File: config.mk
export PLATFORM = asap7
export DESIGN_NAME = gt_miss_ctrl
export DESIGN_NICKNAME = d
export VERILOG_FILES = /design/src/rtl/gt_mem_pkg.sv /design/src/rtl/gt_wb_buf.sv /design/src/rtl/gt_miss_ctrl.sv
export SDC_FILE = /design/constraint.sdc
export NUM_CORES = 2
export LEC_CHECK = 0
export ABC_AREA = 1
export BUFFER_PORTS_ARGS = -buffer_cell BUFx3_ASAP7_75t_R
export CORE_AREA = 1 1 65.8 66
export CORNER = TC
export DETAILED_ROUTE_END_ITERATION = 7
export DIE_AREA = 0 0 66.8 67
export HOLD_SLACK_MARGIN = 12.0
export PLACE_DENSITY = 0.41
export SKIP_CTS_REPAIR_TIMING = 1
export SYNTH_ARGS = -nofsm -noshare
export SYNTH_HDL_FRONTEND = slang
export SYNTH_HIERARCHICAL = 1
export SYNTH_MINIMUM_KEEP_SIZE = 0
export SYNTH_SLANG_ARGS = --single-unit
File: constraint.sdc
# times in ps, capacitances in fF
create_clock -name CLK -period 540 [get_ports CLK]
set_input_delay 27 -clock CLK [delete_from_list [all_inputs] [get_ports CLK]]
set_output_delay 27 -clock CLK [all_outputs]
set_load 1 [all_outputs]
File: src/rtl/gt_mem_pkg.sv
// gt_mem_pkg: shared types and constants for the L1 miss controller and its writeback buffer.
// Line geometry and the controller state encoding live here so both files agree.
package gt_mem_pkg;

  localparam int LINE_W   = 256;
  localparam int OFFSET_W = 5;
  localparam int CNT_W    = 4;

  typedef enum logic [2:0] {
    S_IDLE,
    S_VC_LOOKUP,
    S_MEM_WB,
    S_MEM_READ,
    S_RESP
  } state_e;

  function automatic logic [31:0] line_align(input logic [31:0] a);
    return a & ~((32'd1 << OFFSET_W) - 32'd1);
  endfunction

  function automatic logic [15:0] sat_inc(input logic [15:0] v, input logic en);
    return (en && v != 16'hFFFF) ? v + 16'd1 : v;
  endfunction

endpackage

File: src/rtl/gt_wb_buf.sv
// gt_wb_buf: one-entry holding register for victim-cache writebacks awaiting a memory slot.
// A push in the same cycle as a pop wins, so a late writeback is never lost by the drain.
module gt_wb_buf
  import gt_mem_pkg::*;
#(
  parameter int LINE_W = gt_mem_pkg::LINE_W
) (
  input  logic              clk,
  input  logic              rst,
  input  logic              push,
  input  logic [31:0]       push_addr,
  input  logic [LINE_W-1:0] push_data,
  input  logic              pop,
  output logic              full,
  output logic [31:0]       addr,
  output logic [LINE_W-1:0] data,
  output logic              overflow
);

  logic              full_q, full_d;
  logic [31:0]       addr_q, addr_d;
  logic [LINE_W-1:0] data_q, data_d;

  always_comb begin
    full_d = full_q;
    addr_d = addr_q;
    data_d = data_q;
    if (pop) begin
      full_d = 1'b0;
    end
    if (push) begin
      full_d = 1'b1;
      addr_d = push_addr;
      data_d = push_data;
    end
  end

  always_ff @(posedge clk) begin
    if (rst) begin
      full_q <= 1'b0;
      addr_q <= '0;
      data_q <= '0;
    end else begin
      full_q <= full_d;
      addr_q <= addr_d;
      data_q <= data_d;
    end
  end

  assign full     = full_q;
  assign addr     = addr_q;
  assign data     = data_q;
  assign overflow = push && full_q && !pop;

endmodule

File: src/rtl/gt_miss_ctrl.sv
// gt_miss_ctrl: L1 line-fill controller -- victim cache first, main memory on a miss, with
// buffered victim writebacks drained ahead of reads. GT_MISS_CTRL_STATS_EN adds counters and err.
module gt_miss_ctrl #(
  parameter int MEM_LAT = 4,
  parameter int LINE_W  = gt_mem_pkg::LINE_W
) (
  input  logic              CLK,
  input  logic              RST,
  input  logic              req_valid,
  input  logic [31:0]       req_addr,
  output logic              req_ready,
  input  logic              evict_valid,
  input  logic [31:0]       evict_addr,
  input  logic [LINE_W-1:0] evict_data,
  output logic              resp_valid,
  output logic [LINE_W-1:0] resp_data,
  output logic              resp_src,
  output logic [31:0]       vc_addr,
  output logic [LINE_W-1:0] vc_wdata,
  input  logic              vc_hit,
  input  logic [LINE_W-1:0] vc_rdata,
  input  logic              vc_wb_valid,
  input  logic [31:0]       vc_wb_addr,
  input  logic [LINE_W-1:0] vc_wb_data,
  output logic [31:0]       mem_addr,
  output logic              mem_we,
  output logic [LINE_W-1:0] mem_wdata,
  input  logic [LINE_W-1:0] mem_rdata
`ifdef GT_MISS_CTRL_STATS_EN
  ,
  output logic [15:0]       hit_cnt,
  output logic [15:0]       miss_cnt,
  output logic [15:0]       wb_cnt,
  output logic              err
`endif
);
  import gt_mem_pkg::*;

  state_e            state_q, state_d, ret_q, ret_d;
  logic [31:0]       line_q, line_d, vc_addr_q, vc_addr_d, mem_addr_q, mem_addr_d;
  logic [CNT_W-1:0]  cnt_q, cnt_d;
  logic              resp_valid_q, resp_valid_d, resp_src_q, resp_src_d, mem_we_q, mem_we_d;
  logic [LINE_W-1:0] resp_data_q, resp_data_d, mem_wdata_q, mem_wdata_d;
  logic              wb_pop, wb_full;
  logic [31:0]       wb_addr;
  logic [LINE_W-1:0] wb_data;
`ifdef GT_MISS_CTRL_STATS_EN
  logic [15:0]       hit_cnt_q, hit_cnt_d, miss_cnt_q, miss_cnt_d, wb_cnt_q, wb_cnt_d;
  logic              err_q, err_d, wb_overflow;
`endif

  gt_wb_buf #(.LINE_W(LINE_W)) u_wb_buf (
    .clk       (CLK),
    .rst       (RST),
    .push      (vc_wb_valid),
    .push_addr (vc_wb_addr),
    .push_data (vc_wb_data),
    .pop       (wb_pop),
    .full      (wb_full),
    .addr      (wb_addr),
    .data      (wb_data),
`ifdef GT_MISS_CTRL_STATS_EN
    .overflow  (wb_overflow)
`else
    .overflow  ()
`endif
  );

  always_comb begin
    state_d      = state_q;
    ret_d        = ret_q;
    line_d       = line_q;
    cnt_d        = cnt_q;
    vc_addr_d    = vc_addr_q;
    resp_valid_d = 1'b0;
    resp_src_d   = resp_src_q;
    resp_data_d  = resp_data_q;
    mem_addr_d   = mem_addr_q;
    mem_wdata_d  = mem_wdata_q;
    wb_pop       = 1'b0;
    case (state_q)
      S_IDLE: begin
        if (req_valid && !evict_valid) begin
          line_d    = line_align(req_addr);
          vc_addr_d = line_align(req_addr);
          state_d   = S_VC_LOOKUP;
        end
      end
      S_VC_LOOKUP: begin
        if (vc_hit) begin
          resp_data_d = vc_rdata;
          resp_src_d  = 1'b0;
          state_d     = S_RESP;
        end else begin
          state_d = S_MEM_READ;
        end
      end
      S_MEM_READ: begin
        if (cnt_q == '0) begin
          resp_data_d = mem_rdata;
          resp_src_d  = 1'b1;
          state_d     = S_RESP;
        end else begin
          cnt_d = cnt_q - CNT_W'(1);
        end
      end
      S_RESP: begin
        resp_valid_d = 1'b1;
        state_d      = S_IDLE;
      end
      S_MEM_WB: begin
        wb_pop  = 1'b1;
        state_d = ret_q;
      end
      default: state_d = S_IDLE;
    endcase

    // A pending writeback steals one cycle in front of any entry into a read or back to idle.
    if (wb_full && state_q != S_MEM_WB && state_d != state_q &&
        (state_d == S_MEM_READ || state_d == S_IDLE)) begin
      ret_d   = state_d;
      state_d = S_MEM_WB;
    end
    if (state_d == S_MEM_READ && state_q != S_MEM_READ) begin
      cnt_d = CNT_W'(MEM_LAT - 1);
    end

    mem_we_d = (state_d == S_MEM_WB);
    if (state_d == S_MEM_WB) begin
      mem_addr_d  = wb_addr;
      mem_wdata_d = wb_data;
    end else if (state_d == S_MEM_READ) begin
      mem_addr_d = line_q;
    end

`ifdef GT_MISS_CTRL_STATS_EN
    hit_cnt_d  = sat_inc(hit_cnt_q, state_q == S_VC_LOOKUP && vc_hit);
    miss_cnt_d = sat_inc(miss_cnt_q, state_q == S_VC_LOOKUP && !vc_hit);
    wb_cnt_d   = sat_inc(wb_cnt_q, state_q == S_MEM_WB);
    err_d      = err_q | wb_overflow;
`endif
  end

  always_ff @(posedge CLK) begin
    if (RST) begin
      state_q      <= S_IDLE;
      ret_q        <= S_IDLE;
      line_q       <= '0;
      cnt_q        <= '0;
      vc_addr_q    <= '0;
      resp_valid_q <= 1'b0;
      resp_src_q   <= 1'b0;
      resp_data_q  <= '0;
      mem_addr_q   <= '0;
      mem_we_q     <= 1'b0;
      mem_wdata_q  <= '0;
`ifdef GT_MISS_CTRL_STATS_EN
      hit_cnt_q    <= '0;
      miss_cnt_q   <= '0;
      wb_cnt_q     <= '0;
      err_q        <= 1'b0;
`endif
    end else begin
      state_q      <= state_d;
      ret_q        <= ret_d;
      line_q       <= line_d;
      cnt_q        <= cnt_d;
      vc_addr_q    <= vc_addr_d;
      resp_valid_q <= resp_valid_d;
      resp_src_q   <= resp_src_d;
      resp_data_q  <= resp_data_d;
      mem_addr_q   <= mem_addr_d;
      mem_we_q     <= mem_we_d;
      mem_wdata_q  <= mem_wdata_d;
`ifdef GT_MISS_CTRL_STATS_EN
      hit_cnt_q    <= hit_cnt_d;
      miss_cnt_q   <= miss_cnt_d;
      wb_cnt_q     <= wb_cnt_d;
      err_q        <= err_d;
`endif
    end
  end

  // Evictions own the victim-cache port while idle and hold off new requests for that cycle.
  assign req_ready  = (state_q == S_IDLE) && !evict_valid;
  assign vc_addr    = (state_q == S_IDLE && evict_valid) ? evict_addr : vc_addr_q;
  assign vc_wdata   = (state_q == S_IDLE && evict_valid) ? evict_data : '0;
  assign resp_valid = resp_valid_q;
  assign resp_src   = resp_src_q;
  assign resp_data  = resp_data_q;
  assign mem_addr   = mem_addr_q;
  assign mem_we     = mem_we_q;
  assign mem_wdata  = mem_wdata_q;
`ifdef GT_MISS_CTRL_STATS_EN
  assign hit_cnt    = hit_cnt_q;
  assign miss_cnt   = miss_cnt_q;
  assign wb_cnt     = wb_cnt_q;
  assign err        = err_q;
`endif

endmodule

==> flow_summary_export.csv <==
group,metric,value,unit
worst_setup_path,path_class,"flop to output pin",
clocking,clkLatencyLatePin,110,ps
pwr,cellPowerDensity,6132,nW/um^2
timing,slew_violations,0,
worst_setup_path,critPathBufInv,3,
global_routing,grt_max_degree,132,
global_routing,grt_pass1_vias,49640,
clocking,cts_sinks,873,
clocking,clk_pin_slew,17,ps
timing,fin_hold_ws,-36.75,ps
synth,ys_warn_count,33,
global_routing,grt_pass1_wl,52620,um
final_layout,layout.nets,9813,
worst_setup_path,worstPathArrival,480,ps
global_routing,grt-ovfl-total,0,
worst_setup_path,cp-end-kind,"output pin",
synth,avgSynthCellArea,0.1197,sq um
drt,wl_per_cell,4.594,um
timing,finalSetupViolCount,0,
floorplan,rows,240,
synth,netlist_instances,5421,
floorplan,dieArea,4476,sq um
worst_setup_path,start_kind,"flop",
worst_setup_path,crit_chain,"AND3x4, BUFx10, BUFx12f, AND3x1, AO21x1, BUFx3",
clocking,clockBufferDepth,3,
drt,drt_iter0_drc,816,
timing,fin_ws,32.82,ps
drt,ant_nets,0,
floorplan,die_h,67,um
worst_setup_path,cp_top_family,"buffers and inverters",
clocking,cts_tree,"done",
worst_setup_path,crit_path_max_incr_delay,78,ps
clocking,numCtsBuffers,56,
timing,slew_headroom,0.1425,
min_path,hold_path.class,"input pin to flop",
drt,first_pass_iters,5,
clocking,root_buffer,"BUFx16f",
global_routing,grt_usage,0.1093,
synth,syn-num-nets,6547,
timing,post-route-period-util,0.9392,
job,cap_violations,0,
pwr,ir_drop,0.003777,V
final_layout,synthToLayoutAreaGrowth,49.29,%
floorplan,die_x,66.80,um
worst_setup_path,cp_max_fo,91,
outcome,violations,"hold timing",
pwr,power_leakage,977.9,nW
clocking,cts-htree-levels,2,
drt,wl_m2,15930,um
synth,syn-cell-area,648.9,sq um
timing,hold_viol_final,177,
placement,placed_area,816.9,sq um
placement,place_inst,7765,
timing,rsz0062_at_grt,"no",
placement,place_ws,18.07,ps
worst_setup_path,crit_path_top_delay_cell,"DFFHQNx2",
drt,drc,0,
placement,io_buffer_count,1956,
drt,vias,63350,
final_layout,drive_gt1_frac,0.5096,
floorplan,io_pins,1962,
drt,wl,43440,um
floorplan,start_util,0.1547,
timing,fin_crit,507.2,ps
final_layout,design_area,968.7,sq um
drt,viasPerCell,6.700,
timing,clock_skew,16.70,ps
final_layout,diodes,0,
worst_setup_path,crit_required,513,ps
drt,wl_m3,15670,um
worst_setup_path,r2r_slack,37,ps
timing,max_freq,1972,MHz
drt,m4_length,7004,um
final_layout,final_cells,9456,
floorplan,core-area,4196,sq um
placement,gp_congestion,0.8773,
placement,post-dp-hpwl,35930,um
outcome,status,"finished with violations",
timing,worst_pin_slew,274.4,ps
worst min-delay path: stages:
cell	delay [ps]
BUFx3	14
AO21x1	19
OA21x2	22
where the power goes:
group / internal [mW] / total [mW] / switching (mW)
logic: 0.814 / 1.73 / 0.911
clock network: 1.26 / 2.07 / 0.811
registers: 2.11 / 2.14 / 0.0381
total: 4.18 / 5.94 / 1.76
placed cells by master (no fill, tap or decap), types with 20 or more instances in the layout:
cell / count
BUFx6f: 48
BUFx10: 20
NAND2x2: 101
NOR2x1: 584
OAI21x1: 295
AO21x1: 285
AOI21x1: 349
BUFx3: 2000
BUFx24: 67
NAND2x1: 468
INVx1: 875
OA21x2: 567
AND3x1: 546
BUFx2: 1588
DFFHQNx1: 870
path summary, 6_finish.rpt:
path,from,endpoint,cells past startpoint
worst max-delay path,state_q[1],vc_addr[20],6
worst min-delay path,vc_rdata[188],resp_data[188],3
worst max register to register,state_q[0],resp_data[95],9
worst min register to register,ret_q[2],ret_q[2],2
per-layer routing:
metal | GRT usage | up-vias | part of all wire
M1 | - | 23580 | -
M2 | 0.2227 | 34220 | 0.37
M3 | 0.1620 | 4251 | 0.36
M4 | 0.09269 | 1276 | 0.16
M5 | 0.07484 | 26 | 0.11
M6 | 0.002012 | 8 | 0.0020
M7 | 0 | - | 0.000046
registers in the layout, summed over array words and instances (netlist names):
signal         cells
u_wb_buf/full      1
u_wb_buf/data    256
resp_src           1
resp_data        256
mem_wdata        256
line_q            27
mem_addr          32
state_q            3
u_wb_buf/addr     32
ret_q              3
resp_valid         1
mem_we             1
cnt_q              4
per-stage QoR:
stage | utilization | hold slack [ps] | power [mW] | setup TNS, ps
3_3_place_gp | 0.1945 | 52.08 | 3.710 | 0
5_1_grt | 0.2309 | -53.43 | 6.122 | 0
4_1_cts | 0.2027 | -95.40 | 5.755 | -18.30
3_5_place_dp | 0.1947 | 52.50 | 3.711 | 0
2_1_floorplan | - | 21.71 | 3.067 | 0
6_report | 0.2309 | -36.75 | 5.941 | 0
layout make-up:
| type | count | area [sq um] |
|---|---|---|
| clock buffer | 89 | 30.08 |
| clock inverter | 16 | 3.601 |
| fill | 19350 | 3227 |
| inverter | 885 | 39.23 |
| multi-input combinational | 3222 | 316.4 |
| sequential | 873 | 254.6 |
| tap | 722 | 21.05 |
| timing repair buffer | 3649 | 303.7 |
Note: power is estimated with default switching activity, not from simulation.
